### config.mk
export PLATFORM = ihp-sg13g2
export DESIGN_NAME = sreg_bus_arbiter
export DESIGN_NICKNAME = d
export VERILOG_FILES = /design/src/rtl/sreg_bus_arbiter_pkg.sv /design/src/rtl/sreg_prio_starve_pick.sv /design/src/rtl/sreg_bus_arbiter.sv
export SDC_FILE = /design/constraint.sdc
export NUM_CORES = 1
export LEC_CHECK = 0
export BUFFER_PORTS_ARGS = -buffer_cell sg13g2_buf_2
export CAP_MARGIN = 20
export CORE_ASPECT_RATIO = 0.75
export CORE_MARGIN = 18
export CORE_UTILIZATION = 48
export DETAILED_ROUTE_END_ITERATION = 7
export HOLD_SLACK_MARGIN = 0.08
export PLACE_DENSITY = 0.92
export SLEW_MARGIN = 25
export SYNTH_ARGS = -nofsm -noshare
export SYNTH_HDL_FRONTEND = slang
export SYNTH_SLANG_ARGS = --single-unit
### constraint.sdc
create_clock -name clk -period 1.29 [get_ports clk]
set_input_delay 0.258 -clock clk [delete_from_list [all_inputs] [get_ports clk]]
set_output_delay 0.258 -clock clk [all_outputs]
set_load 0.05 [all_outputs]
### src/rtl/sreg_bus_arbiter_pkg.sv
// Shared types for the system-register bus arbiter: state encoding, requester
// indices and the packed request payload.
package sreg_bus_arbiter_pkg;

   localparam int unsigned SREG_VAL_WIDTH = 64;
   localparam int unsigned SREG_GROUP_W   = 5;
   localparam int unsigned SREG_REGNUM_W  = 3;
   localparam int unsigned SREG_PLEVEL_W  = 2;
   localparam int unsigned SREG_NREQ      = 2;

   localparam int unsigned SREG_REQ_PIPE = 0;
   localparam int unsigned SREG_REQ_DBG  = 1;

   typedef enum logic [1:0] {
      IDLE  = 2'd0,
      ISSUE = 2'd1,
      WAIT  = 2'd2,
      RESP  = 2'd3
   } arb_state_t;

   typedef struct packed {
      logic                      wr;
      logic [SREG_GROUP_W-1:0]   group;
      logic [SREG_REGNUM_W-1:0]  regnum;
      logic [SREG_PLEVEL_W-1:0]  plevel;
      logic [SREG_VAL_WIDTH-1:0] wval;
   } sreg_req_t;

endpackage

### src/rtl/sreg_prio_starve_pick.sv
// Two-way priority picker: pipeline wins ties unless debug has lost
// STARVE_LIMIT consecutive arbitrations.
module sreg_prio_starve_pick
   import sreg_bus_arbiter_pkg::*;
#(
   parameter int unsigned STARVE_LIMIT = 4
) (
   input  logic       clk,
   input  logic       rst_n,
   input  logic       arb_en,
   input  logic [1:0] valid,
   output logic [1:0] grant_c
);

   localparam int unsigned CNT_W = (STARVE_LIMIT > 0) ? $clog2(STARVE_LIMIT + 1) : 1;

   logic [CNT_W-1:0] starve_q;
   logic             starved_c;

   assign starved_c = (starve_q == CNT_W'(STARVE_LIMIT));

   // One-hot grant, only while the arbiter is free to accept
   always_comb begin
      grant_c = 2'b00;
      if (arb_en) begin
         if (valid == 2'b11) begin
            grant_c = starved_c ? 2'b10 : 2'b01;
         end else begin
            grant_c = valid;
         end
      end
   end

   // Consecutive debug losses; saturates at the limit
   always_ff @(posedge clk or negedge rst_n) begin
      if (!rst_n) begin
         starve_q <= '0;
      end else if (!valid[SREG_REQ_DBG]) begin
         starve_q <= '0;
      end else if (arb_en) begin
         if (grant_c[SREG_REQ_DBG]) begin
            starve_q <= '0;
         end else if (!starved_c) begin
            starve_q <= starve_q + CNT_W'(1);
         end
      end
   end

endmodule

### src/rtl/sreg_bus_arbiter.sv
// Arbitrates the single sysreg bus port between pipeline and debug, one
// transaction at a time with a read timeout. SREG_BUS_ARBITER_STATS_EN adds
// grant/timeout counters.
module sreg_bus_arbiter
   import sreg_bus_arbiter_pkg::*;
#(
   parameter int unsigned TIMEOUT_CYCLES = 16,
   parameter int unsigned STARVE_LIMIT   = 4,
   parameter int unsigned VAL_WIDTH      = 64
) (
   input  logic                      clk,
   input  logic                      rst_n,
   input  logic [1:0]                req_valid,
   output logic [1:0]                req_ready,
   input  logic [1:0]                req_wr,
   input  logic [1:0][4:0]           req_group,
   input  logic [1:0][2:0]           req_regnum,
   input  logic [1:0][1:0]           req_plevel,
   input  logic [1:0][VAL_WIDTH-1:0] req_wval,
   output logic [1:0]                rsp_valid,
   output logic                      rsp_err,
   output logic [VAL_WIDTH-1:0]      rsp_rval,
   output logic                      bus_rd_en,
   output logic                      bus_wr_en,
   output logic [4:0]                bus_group,
   output logic [2:0]                bus_regnum,
   output logic [1:0]                bus_plevel,
   output logic [VAL_WIDTH-1:0]      bus_wr_val,
   input  logic                      bus_rd_valid,
   input  logic [VAL_WIDTH-1:0]      bus_rd_val,
`ifdef SREG_BUS_ARBITER_STATS_EN
   output logic [31:0]               stat_grants0,
   output logic [31:0]               stat_grants1,
   output logic [31:0]               stat_timeouts,
`endif
   output logic                      busy
);

   localparam int unsigned TMO_W = $clog2(TIMEOUT_CYCLES);

   arb_state_t       state_q, state_d;
   logic             owner_q, owner_d;
   logic             wr_q, wr_d;
   logic [TMO_W-1:0] tmo_q, tmo_d;

   logic [1:0]       grant_c;
   logic             arb_en_c;
   logic             sel_c;
   logic [1:0]       owner_oh_c;
   sreg_req_t        cand_c;

   logic                 rd_en_d, wr_en_d, rsp_err_d, busy_d;
   logic [1:0]           rsp_valid_d;
   logic [VAL_WIDTH-1:0] rsp_rval_d, wval_d;
   logic [4:0]           group_d;
   logic [2:0]           regnum_d;
   logic [1:0]           plevel_d;

   assign arb_en_c   = (state_q == IDLE) && rst_n;
   assign req_ready  = grant_c;
   assign sel_c      = grant_c[SREG_REQ_DBG];
   assign owner_oh_c = owner_q ? 2'b10 : 2'b01;

   sreg_prio_starve_pick #(
      .STARVE_LIMIT (STARVE_LIMIT)
   ) u_pick (
      .clk     (clk),
      .rst_n   (rst_n),
      .arb_en  (arb_en_c),
      .valid   (req_valid),
      .grant_c (grant_c)
   );

   // Winner's request fields
   always_comb begin
      cand_c        = '0;
      cand_c.wr     = req_wr[sel_c];
      cand_c.group  = req_group[sel_c];
      cand_c.regnum = req_regnum[sel_c];
      cand_c.plevel = req_plevel[sel_c];
      cand_c.wval   = SREG_VAL_WIDTH'(req_wval[sel_c]);
   end

   // Next state plus next value of every registered output
   always_comb begin
      state_d     = state_q;
      owner_d     = owner_q;
      wr_d        = wr_q;
      tmo_d       = tmo_q;
      rd_en_d     = 1'b0;
      wr_en_d     = 1'b0;
      group_d     = '0;
      regnum_d    = '0;
      plevel_d    = '0;
      wval_d      = '0;
      rsp_valid_d = 2'b00;
      rsp_err_d   = 1'b0;
      rsp_rval_d  = '0;
      busy_d      = 1'b0;

      unique case (state_q)
         IDLE: begin
            if (|grant_c) begin
               state_d  = ISSUE;
               owner_d  = sel_c;
               wr_d     = cand_c.wr;
               wr_en_d  = cand_c.wr;
               rd_en_d  = !cand_c.wr;
               group_d  = cand_c.group;
               regnum_d = cand_c.regnum;
               plevel_d = cand_c.plevel;
               wval_d   = VAL_WIDTH'(cand_c.wval);
               busy_d   = 1'b1;
            end
         end
         ISSUE: begin
            busy_d = 1'b1;
            if (wr_q) begin
               state_d     = RESP;
               rsp_valid_d = owner_oh_c;
            end else begin
               state_d  = WAIT;
               tmo_d    = '0;
               rd_en_d  = 1'b1;
               group_d  = bus_group;
               regnum_d = bus_regnum;
               plevel_d = bus_plevel;
               wval_d   = bus_wr_val;
            end
         end
         WAIT: begin
            busy_d = 1'b1;
            if (bus_rd_valid) begin
               state_d     = RESP;
               rsp_valid_d = owner_oh_c;
               rsp_rval_d  = bus_rd_val;
            end else if (tmo_q == TMO_W'(TIMEOUT_CYCLES - 1)) begin
               state_d     = RESP;
               rsp_valid_d = owner_oh_c;
               rsp_err_d   = 1'b1;
            end else begin
               tmo_d    = tmo_q + TMO_W'(1);
               rd_en_d  = 1'b1;
               group_d  = bus_group;
               regnum_d = bus_regnum;
               plevel_d = bus_plevel;
               wval_d   = bus_wr_val;
            end
         end
         RESP: begin
            state_d = IDLE;
         end
         default: begin
            state_d = IDLE;
         end
      endcase
   end

   always_ff @(posedge clk or negedge rst_n) begin
      if (!rst_n) begin
         state_q    <= IDLE;
         owner_q    <= 1'b0;
         wr_q       <= 1'b0;
         tmo_q      <= '0;
         bus_rd_en  <= 1'b0;
         bus_wr_en  <= 1'b0;
         bus_group  <= '0;
         bus_regnum <= '0;
         bus_plevel <= '0;
         bus_wr_val <= '0;
         rsp_valid  <= 2'b00;
         rsp_err    <= 1'b0;
         rsp_rval   <= '0;
         busy       <= 1'b0;
      end else begin
         state_q    <= state_d;
         owner_q    <= owner_d;
         wr_q       <= wr_d;
         tmo_q      <= tmo_d;
         bus_rd_en  <= rd_en_d;
         bus_wr_en  <= wr_en_d;
         bus_group  <= group_d;
         bus_regnum <= regnum_d;
         bus_plevel <= plevel_d;
         bus_wr_val <= wval_d;
         rsp_valid  <= rsp_valid_d;
         rsp_err    <= rsp_err_d;
         rsp_rval   <= rsp_rval_d;
         busy       <= busy_d;
      end
   end

`ifdef SREG_BUS_ARBITER_STATS_EN
   // Free-running event counters, wrap at 2^32
   always_ff @(posedge clk or negedge rst_n) begin
      if (!rst_n) begin
         stat_grants0  <= '0;
         stat_grants1  <= '0;
         stat_timeouts <= '0;
      end else begin
         if (req_ready[SREG_REQ_PIPE]) stat_grants0 <= stat_grants0 + 32'd1;
         if (req_ready[SREG_REQ_DBG])  stat_grants1 <= stat_grants1 + 32'd1;
         if ((rsp_valid != 2'b00) && rsp_err) stat_timeouts <= stat_timeouts + 32'd1;
      end
   end
`endif

endmodule

==> impl_metrics.py, run 1 <==
metrics = {
    "outcome": {
        "status": "complete, but fails checks",
        "violations": "fanout limit, setup timing",
    },
    "pwr": {
        "p_leak_nw": 559.8,
        "p_sw_mw": 4.992,
        "clkPwrFrac_pct": 29.9,
        "ir_drop_uv": 13570,
        "p_total_mw": 18.10,
        "seqPwrFrac_pct": 45.1,
        "switching_share_pct": 27.57,
        "p_int_mw": 13.11,
        "power_per_cell_area_nw_per_um2": 920.4,
        "comb_power_share_pct": 25.0,
    },
    "drt": {
        "vias": 7890,
        "post-route-drc-count": 0,
        "wl_per_cell_um": 34.63,
        "first_pass_iters": 5,
        "drt_iter0_drc": 620,
        "wl_mm": 44.12,
        "ant_nets": 0,
        "avgViaCountPerCell": 6.193,
    },
    "yosys": {
        "synth_area_leader_cell": "dfrbpq_1",
        "syn_avg_cell_area_um2": 18.86,
        "syn_area_um2": 12300,
        "yosys.area.top_type_share_pct": 61.74,
        "synth_area_leaders": "dfrbpq_1, nand3_1, o21ai_1, and2_1, buf_8",
        "synth_cells": 652,
        "ys_top_cells_by_count": "nand3_1, dfrbpq_1, o21ai_1",
        "post-synth-top-count-cell": "nand3_1",
        "ys_seq_area_share_pct": 61.74,
        "ys_warn_count": 1,
        "mappedNetlistNets": 871,
        "synth_seq_cells": 155,
        "synthDistinctLibCells": 27,
        "synth_ff_type": "dfrbpq_1",
    },
    "sta": {
        "timing.final.ws_setup_ns": -0.09059,
        "whs_ns": 0.09412,
        "hold_violations": 0,
        "finalSetupViolations": 3,
        "drv_fanout": 1,
        "rsz0062_at_grt": "yes",
        "slew_headroom_pct": 88.82,
        "worst_slew_pin_slew_ns": 0.2804,
        "skew_ns": 0.007704,
        "fmax_ghz": 0.7243,
        "slew_violations": 0,
        "period_needed_ns": 1.381,
        "tns_ns": -0.1854,
        "period_share_pct": 107.0,
    },
    "die": {
        "tapCellCount": 0,
        "core_area_um2": 25080,
        "die_h_um": 174.6,
        "fp-row-count": 36,
        "ios": 365,
        "die-width_um": 220.8,
        "initial_core_util_pct": 49.04,
        "die_area_um2": 38570,
    },
    "clock_network": {
        "numCtsBuffers": 49,
        "cts.sinks": 155,
        "cts_tree": "done",
        "clk_path_buf_depth": 3,
        "ctsRootBufferMaster": "buf_8",
        "clk_pin_slew_ns": 0.03,
        "h-tree-depth": 5,
        "clkLatencyLatePin_ns": 0.37,
    },
    "critical_path": {
        "worst_ep_required_time_ns": 1.03,
        "crit_path_max_fanout": 4,
        "cp_data_arrival_time_ns": 1.12,
        "critPathLaunchType": "flop",
        "end_kind": "output pin",
        "critPathKind": "flop to output pin",
    },
    "layout": {
        "area_growth_pct": 59.92,
        "finalNetCount": 1490,
        "final_area_um2": 19670,
        "diodes": 0,
        "fin_util_pct": 78.42,
        "finalNonFillerCells": 1274,
        "drive_above_1_share_pct": 38.70,
    },
    "placed_design": {
        "place_ws_ns": 0.04968,
        "portBuffers": 364,
        "place_congestion": 0.5889,
        "dpl.hpwl_mm": 29.21,
        "dpl-instance-area_um2": 15980,
        "dp_cells": 1079,
    },
    "grt": {
        "grt_max_degree": 17,
        "gr-total-overflow": 0,
        "first_global_vias": 7753,
        "grt.total_usage_pct": 14.55,
        "antenna_found_initial": 0,
        "grt_pass1_wl_mm": 62.86,
    },
    "worst_hold_path": {
        "min_path_type": "primary input to flop",
    },
    "job": {
        "cap_violations": 0,
    },
}
==> layout by cell type, fill, tap and decap left out, drive strengths merged <==
cell / Yosys / final
dfrbpq: 155 / 155
o21ai: 81 / 81
buf: 62 / 573
nor2b: 4 / 4
dlygate4sd3: 0 / 106
or3: 1 / 1
and2: 66 / 66
inv: 9 / 14
a22oi: 2 / 2
nand4: 1 / 1
and3: 3 / 3
and4: 2 / 2
nand3b: 1 / 1
nand2b: 5 / 5
nor4: 1 / 1
a21oi: 9 / 9
nor2: 7 / 7
nand3: 225 / 225
nor3: 2 / 2
or2: 3 / 3
nand2: 8 / 8
a21o: 5 / 5
==> per-layer routing <==
| layer | up-vias | track usage [%] | routed length [um] |
|---|---|---|---|
| Metal3 | 465 | 20.73 | 17520 |
| Metal5 | - | 0 | 84 |
| Metal2 | 3754 | 37.98 | 23100 |
| Metal1 | 3659 | - | - |
| Metal4 | 12 | 1.474 | 3421 |
==> final timing paths <==
kind / slack [ns] / endpoint / from / cells past startpoint
min in group asynchronous: 0.11 / bus_wr_en$_DFF_PN0_ / rst_n / 1
worst min-delay path: 0.09 / bus_wr_val[53]$_DFFE_PN0P_ / req_wval[117] / 3
worst max register to register: -0.02 / bus_wr_val[36]$_DFFE_PN0P_ / state_q[0]$_DFFE_PN0P_ / 8
worst max-delay path: -0.09 / req_ready[0] / state_q[0]$_DFFE_PN0P_ / 5
max in group asynchronous: 0.40 / rsp_rval[19]$_DFF_PN0_ / rst_n / 4
worst min register to register: 0.27 / rsp_valid[0]$_DFF_PN0_ / owner_q$_DFFE_PN0P_ / 1
==> flip-flops by register name, indices dropped and copies added (netlist names), 2 cells and up <==
| register | flops |
|---|---|
| u_pick.starve_q | 3 |
| rsp_valid | 2 |
| rsp_rval | 64 |
| bus_regnum | 3 |
| bus_group | 5 |
| state_q | 2 |
| bus_wr_val | 64 |
| bus_plevel | 2 |
| tmo_q | 4 |
==> kinds of logic (layout without fill, tap and decap cells) <==
logic type / count (synthesis) / after routing / share of synthesized area [%]
simple gates: 329 / 329 / 24.44
compound gates: 97 / 97 / 7.331
flops: 155 / 155 / 61.74
buf+inv: 71 / 693 / 6.491
==> area by class of cell <==
type	count	area [um^2]
Timing Repair Buffer	630	6552
Inverter	9	50.80
Clock buffer	49	1504
Fill cell	878	5412
Multi-Input combinational cell	426	3934
Sequential cell	155	7602
Clock inverter	5	27.22
==> critical path, stage by stage, from the launching register on <==
cell      delay (ns)
dfrbpq_2        0.19
nor2_2          0.10
buf_1           0.09
and3_2          0.16
and2_2          0.12
buf_8           0.09
==> power groups by stage <==
stage | combinational (mW) | sequential [mW] | clock, mW
floorplan | 1.26 | 9.42 | 0
global placement | 3.87 | 8.15 | 0
detailed placement | 3.94 | 8.18 | 0
CTS | 4.29 | 8.13 | 5.36
global route | 4.75 | 8.22 | 5.64
finish | 4.53 | 8.16 | 5.42
==> repair_timing <==
| item | in CTS | in global routing |
|---|---|---|
| endpoints found under the hold margin | 93 | 0 |
| pin swaps | 6 | 14 |
| resized for setup | 13 | 38 |
| hold buffers | 106 | 0 |
| setup buffers | 28 | 13 |
| endpoints found under the setup margin | 2 | 91 |
Note: power is estimated with default switching activity, not from simulation.
==> run 2: changes to the inputs <==
--- a/config.mk
+++ b/config.mk
@@ -9,10 +9,10 @@
 export CAP_MARGIN = 20
 export CORE_ASPECT_RATIO = 0.75
 export CORE_MARGIN = 18
-export CORE_UTILIZATION = 48
+export CORE_UTILIZATION = 45
 export DETAILED_ROUTE_END_ITERATION = 7
 export HOLD_SLACK_MARGIN = 0.08
-export PLACE_DENSITY = 0.92
+export PLACE_DENSITY = 0.87
 export SLEW_MARGIN = 25
 export SYNTH_ARGS = -nofsm -noshare
 export SYNTH_HDL_FRONTEND = slang
==> impl_metrics.py, run 2 (same netlist as run 1, synthesis figures left out) <==
metrics = {
    "worst_hold_path": {
        "min_path_type": "primary input to flop",
        "hold_depth": 3,
    },
    "sta": {
        "period_needed_ns": 1.335,
        "slew_headroom_pct": 90.15,
        "finalSetupViolations": 2,
        "period_share_pct": 103.5,
        "rsz0062_at_grt": "yes",
        "slew_violations": 0,
        "timing.final.ws_setup_ns": -0.04523,
        "skew_ns": 0.006758,
        "hold_violations": 0,
        "fmax_ghz": 0.7489,
        "drv_fanout": 1,
        "whs_ns": 0.09364,
        "worst_slew_pin_slew_ns": 0.2469,
    },
    "layout": {
        "finalNonFillerCells": 1249,
        "finalNetCount": 1465,
        "diodes": 0,
        "layout_commonest_cell": "buf_2",
        "area_growth_pct": 56.38,
        "final.fill_count": 1091,
        "reg.largest.list": "bus_wr_val (64), rsp_rval (64), bus_group (5)",
        "final_cell_mix": "buf_2, nand3_1, dfrbpq_1",
        "drive_above_1_share_pct": 36.99,
        "final_area_um2": 19230,
    },
    "drt": {
        "post-route-drc-count": 0,
        "vias": 7466,
        "first_pass_iters": 4,
        "avgViaCountPerCell": 5.978,
        "drt_iter0_drc": 460,
        "wl_per_cell_um": 31.82,
        "ant_nets": 0,
        "wl_mm": 39.74,
    },
    "critical_path": {
        "worst_ep_required_time_ns": 1.03,
        "crit_path_max_fanout": 6,
        "critPathKind": "flop to output pin",
        "r2r_cells": 7,
        "reg2reg_setup_slack_ns": 0.04,
        "end_kind": "output pin",
        "cp_data_arrival_time_ns": 1.08,
        "critPathLaunchType": "flop",
    },
    "placed_design": {
        "dp_cells": 1091,
        "dpl.hpwl_mm": 29.31,
        "place_congestion": 0.5822,
        "dpl-instance-area_um2": 16040,
        "portBuffers": 364,
    },
    "clock_network": {
        "cts_tree": "done",
        "clk_path_buf_depth": 3,
        "h-tree-depth": 5,
        "cts.sinks": 155,
        "clkLatencyLatePin_ns": 0.37,
        "clk_pin_slew_ns": 0.03,
        "ctsRootBufferMaster": "buf_8",
        "numCtsBuffers": 49,
    },
    "die": {
        "fp-row-count": 37,
        "initial_core_util_pct": 46.15,
        "core_area_um2": 26650,
        "tapCellCount": 0,
        "die-width_um": 226.9,
        "die_area_um2": 40650,
        "die_h_um": 179.2,
        "ios": 365,
    },
    "grt": {
        "grt.total_usage_pct": 12.32,
        "grt_max_degree": 17,
        "grt_use_metal3_pct": 18.01,
        "grt_util_metal2_pct": 32.76,
        "busiest_layer": "Metal2",
        "first_global_vias": 7500,
        "grt_pass1_wl_mm": 56.82,
        "antenna_found_initial": 0,
        "gr-total-overflow": 0,
        "grt_use_metal4_pct": 0.3761,
    },
    "outcome": {
        "violations": "fanout limit, setup timing",
        "status": "complete, but fails checks",
    },
    "pwr": {
        "ir_drop_uv": 14830,
        "power_per_cell_area_nw_per_um2": 920.2,
        "p_leak_nw": 662.7,
    },
    "job": {
        "cap_violations": 0,
    },
}
run 2: stage by stage:
step	util, %	power, mW	setup TNS, ns	setup slack [ns]
4_1_cts	71.72	17.61	-0.1027	-0.06129
2_1_floorplan	-	10.68	0	0.08915
3_3_place_gp	60.17	12.03	0	0.07390
3_5_place_dp	60.17	12.13	0	0.004634
5_1_grt	72.17	18.25	-0.2111	-0.1125
6_report	72.17	17.70	-0.08709	-0.04523
run 2: where the power goes:
group / internal [mW] / switching (mW)
Clock: 3.68 / 1.63
Combinational: 1.45 / 2.80
Sequential: 7.82 / 0.318
run 2: routing by layer:
metal / vias to the layer above / routed length, um
Metal1: 3592 / -
Metal2: 3568 / 21760
Metal3: 304 / 16040
Metal4: 2 / 1932
Metal5: - / 8
run 2: final cells by class:
class,instances,area [um^2],area share [%]
clock buffers,49,1504,7.820
clock inverters,5,27.22,0.1415
inverters,9,50.80,0.2641
multi-input cells,426,3912,20.34
flip-flops and latches,155,7601,39.52
repair buffers,605,6140,31.92
run 2: critical path, cell delays in order, from the launching register on:
cell	delay, ns
dfrbpq_2	0.21
nor2_2	0.11
and3_2	0.17
and2_1	0.10
buf_4	0.13
run 2: path summary, 6_finish.rpt:
kind | end | startpoint
min in group asynchronous | owner_q$_DFFE_PN0P_ | rst_n
max in group asynchronous | bus_wr_val[58]$_DFFE_PN0P_ | rst_n
worst min register to register | rsp_valid[0]$_DFF_PN0_ | owner_q$_DFFE_PN0P_
worst min-delay path | bus_wr_val[28]$_DFFE_PN0P_ | req_wval[92]
worst max register to register | bus_wr_val[21]$_DFFE_PN0P_ | state_q[1]$_DFFE_PN0P_
worst max-delay path | req_ready[0] | state_q[1]$_DFFE_PN0P_
run 2: repair_timing:
action                     CTS  global route
resized for setup           12             6
hold endpoints to repair    79             5
setup buffers                8             1
setup endpoints to repair    2            36
pin swaps                    5             2
hold buffers                89             6
==> run 3: changes to the inputs <==
--- a/config.mk
+++ b/config.mk
@@ -5,6 +5,7 @@
 export SDC_FILE = /design/constraint.sdc
 export NUM_CORES = 1
 export LEC_CHECK = 0
+export ABC_AREA = 1
 export BUFFER_PORTS_ARGS = -buffer_cell sg13g2_buf_2
 export CAP_MARGIN = 20
 export CORE_ASPECT_RATIO = 0.75
@@ -12,7 +13,7 @@
 export CORE_UTILIZATION = 45
 export DETAILED_ROUTE_END_ITERATION = 7
 export HOLD_SLACK_MARGIN = 0.08
-export PLACE_DENSITY = 0.87
+export PLACE_DENSITY = 0.86
 export SLEW_MARGIN = 25
 export SYNTH_ARGS = -nofsm -noshare
 export SYNTH_HDL_FRONTEND = slang
==> impl_metrics.py, run 3 <==
metrics = {
    "sta": {
        "slew_headroom_pct": 90.89,
        "worst_slew_pin_slew_ns": 0.2285,
        "skew_ns": 0.01006,
        "hold_violations": 0,
        "period_needed_ns": 1.342,
        "fmax_ghz": 0.7450,
        "tns_ns": -0.08877,
        "slew_violations": 0,
        "timing.final.ws_setup_ns": -0.05226,
        "finalSetupViolations": 2,
        "rsz0062_at_grt": "yes",
        "period_share_pct": 104.1,
        "drv_fanout": 1,
    },
    "job": {
        "cap_violations": 0,
    },
    "placed_design": {
        "portBuffers": 364,
        "dpl.hpwl_mm": 27.49,
        "place_congestion": 0.6033,
    },
    "critical_path": {
        "worst_ep_required_time_ns": 1.03,
        "end_kind": "output pin",
        "crit_path_max_fanout": 3,
        "critPathKind": "flop to output pin",
        "cp_data_arrival_time_ns": 1.08,
        "critPathLaunchType": "flop",
    },
    "outcome": {
        "status": "complete, but fails checks",
        "violations": "fanout limit, setup timing",
    },
    "drt": {
        "first_pass_iters": 4,
        "avgViaCountPerCell": 5.278,
        "metal4WireLength_mm": 1.615,
        "post-route-drc-count": 0,
        "wl_per_cell_um": 27.45,
        "vias": 7236,
        "wl_metal2_mm": 20.02,
        "dr_wl_metal3_mm": 15.85,
        "wl_mm": 37.63,
        "drt_iter0_drc": 424,
        "highest_layer": "Metal5",
        "ant_nets": 0,
    },
    "pwr": {
        "p_leak_nw": 715.4,
        "p_total_mw": 18.21,
        "ir_drop_uv": 32070,
        "power_per_cell_area_nw_per_um2": 928.2,
    },
    "clock_network": {
        "cts.sinks": 155,
        "ctsRootBufferMaster": "buf_8",
        "h-tree-depth": 5,
        "clkLatencyLatePin_ns": 0.37,
        "clk_pin_slew_ns": 0.03,
        "cts_tree": "done",
        "numCtsBuffers": 49,
        "clk_path_buf_depth": 3,
    },
    "grt": {
        "grt_max_degree": 17,
        "gr-total-overflow": 0,
        "grt_pass1_wl_mm": 54.29,
        "first_global_vias": 7466,
        "grt.total_usage_pct": 11.23,
        "antenna_found_initial": 0,
    },
    "layout": {
        "final.fill_count": 1266,
        "drive_above_1_share_pct": 36.91,
        "multiInputGateArea_um2": 4616,
        "regArea_um2": 7602,
        "finalNetCount": 1587,
        "reg.largest.list": "bus_wr_val (64), rsp_rval (64), bus_group (5)",
        "layout_commonest_cell": "buf_2",
        "final_cell_mix": "buf_2, nand2_1, dfrbpq_1",
        "diodes": 0,
        "area_growth_pct": 51.14,
    },
    "yosys": {
        "mappedNetlistNets": 1019,
        "yosys.area.top_type_share_pct": 58.51,
        "synth_compound_area_share_pct": 0.4893,
        "synth_area_leaders": "dfrbpq_1, nand2_1, nand3_1, nor2b_1, nand2_2",
        "synthDistinctLibCells": 21,
        "syn_avg_cell_area_um2": 16.22,
        "synth_comb_area_leader": "simple AND/OR/NAND/NOR gates",
        "ys_seq_area_share_pct": 58.51,
        "synth_ff_type": "dfrbpq_1",
        "synth_area_leader_cell": "dfrbpq_1",
        "post-synth-top-count-cell": "nand2_1",
        "synth_seq_cells": 155,
        "syn_area_um2": 12980,
        "ys_warn_count": 1,
        "ys_top_cells_by_count": "nand2_1, dfrbpq_1, nand3_1",
        "synth_cells": 800,
        "synth_xor_area_share_pct": 0.1118,
        "synth_simple_gate_area_share_pct": 34.75,
        "muxShareOfSynthArea_pct": 0,
    },
    "die": {
        "die_h_um": 183.1,
        "die-width_um": 232.1,
        "ios": 365,
        "core_area_um2": 28130,
        "initial_core_util_pct": 46.14,
        "die_area_um2": 42490,
        "tapCellCount": 0,
        "fp-row-count": 38,
    },
    "worst_hold_path": {
        "min_path_type": "primary input to flop",
    },
}
## run 3: final timing paths
| kind | from | end | slack (ns) | cells past startpoint |
|---|---|---|---|---|
| min in group asynchronous | rst_n | bus_group[4]$_DFFE_PN0P_ | 0.37 | 3 |
| worst min-delay path | req_wval[0] | bus_wr_val[0]$_DFFE_PN0P_ | 0.14 | 5 |
| worst max-delay path | state_q[0]$_DFFE_PN0P_ | req_ready[0] | -0.05 | 7 |
| worst min register to register | owner_q$_DFFE_PN0P_ | rsp_valid[0]$_DFF_PN0_ | 0.24 | 1 |
| max in group asynchronous | rst_n | rsp_rval[14]$_DFF_PN0_ | 0.35 | 5 |
| worst max register to register | state_q[0]$_DFFE_PN0P_ | u_pick.starve_q[0]$_DFFE_PN0P_ | 0.05 | 14 |
## run 3: through the flow
| stage | std cells | cell area [um^2] | setup WS [ns] | util [%] | hold slack [ns] |
|---|---|---|---|---|---|
| floorplan | 800 | 12980 | 0.1667 | - | 0.2321 |
| global placement | 1235 | 16750 | -0.01740 | 59.56 | 0.2365 |
| detailed placement | 1236 | 16760 | -0.07140 | 59.58 | 0.2369 |
| CTS | 1366 | 19500 | -0.05851 | 69.30 | 0.1109 |
| global route | 1371 | 19620 | -0.1217 | 69.73 | 0.1081 |
| finish | 1371 | 19620 | -0.05226 | 69.73 | 0.1358 |
## run 3: layout make-up
class                   instances  share of cell area (%)
flip-flops and latches        155                   38.76
repair buffers                567                   29.29
multi-input cells             578                   23.53
clock buffers                  49                   7.668
inverters                      17                  0.6105
clock inverters                 5                  0.1387
## run 3: per-layer routing
layer / GRT usage (%) / vias to the layer above
Metal5: 0.1456 / -
Metal4: 0.6554 / 4
Metal3: 17.54 / 205
Metal2: 27.85 / 3277
Metal1: - / 3750
## run 3: repair_timing
action / in CTS / in global routing
gates cloned: 0 / 0
hold buffers: 64 / 0
gates resized for setup: 19 / 16
pin swaps: 1 / 3
setup buffers: 12 / 7
setup endpoints to repair: 10 / 55
hold endpoints to repair: 64 / 0
## run 3: logic make-up (layout without fill, tap and decap cells)
logic type	Yosys count	count (layout)
buffers and inverters	67	638
xor gates and xnor gates	1	1
and+or+nand+nor	570	570
AOI/OAI and AO/OA	7	7
DFF	155	155
## run 3: worst max-delay path: stages (launching register included)
cell	delay (ns)
dfrbpq_2	0.19
inv_2	0.04
nand2_2	0.06
nor2_2	0.08
buf_2	0.09
nand3_1	0.11
inv_2	0.07
buf_8	0.10
## run 3: power breakdown
group	total, mW	internal, mW	switching [mW]
logic	4.73	1.61	3.12
clock network	5.30	3.68	1.62
registers	8.17	7.88	0.297
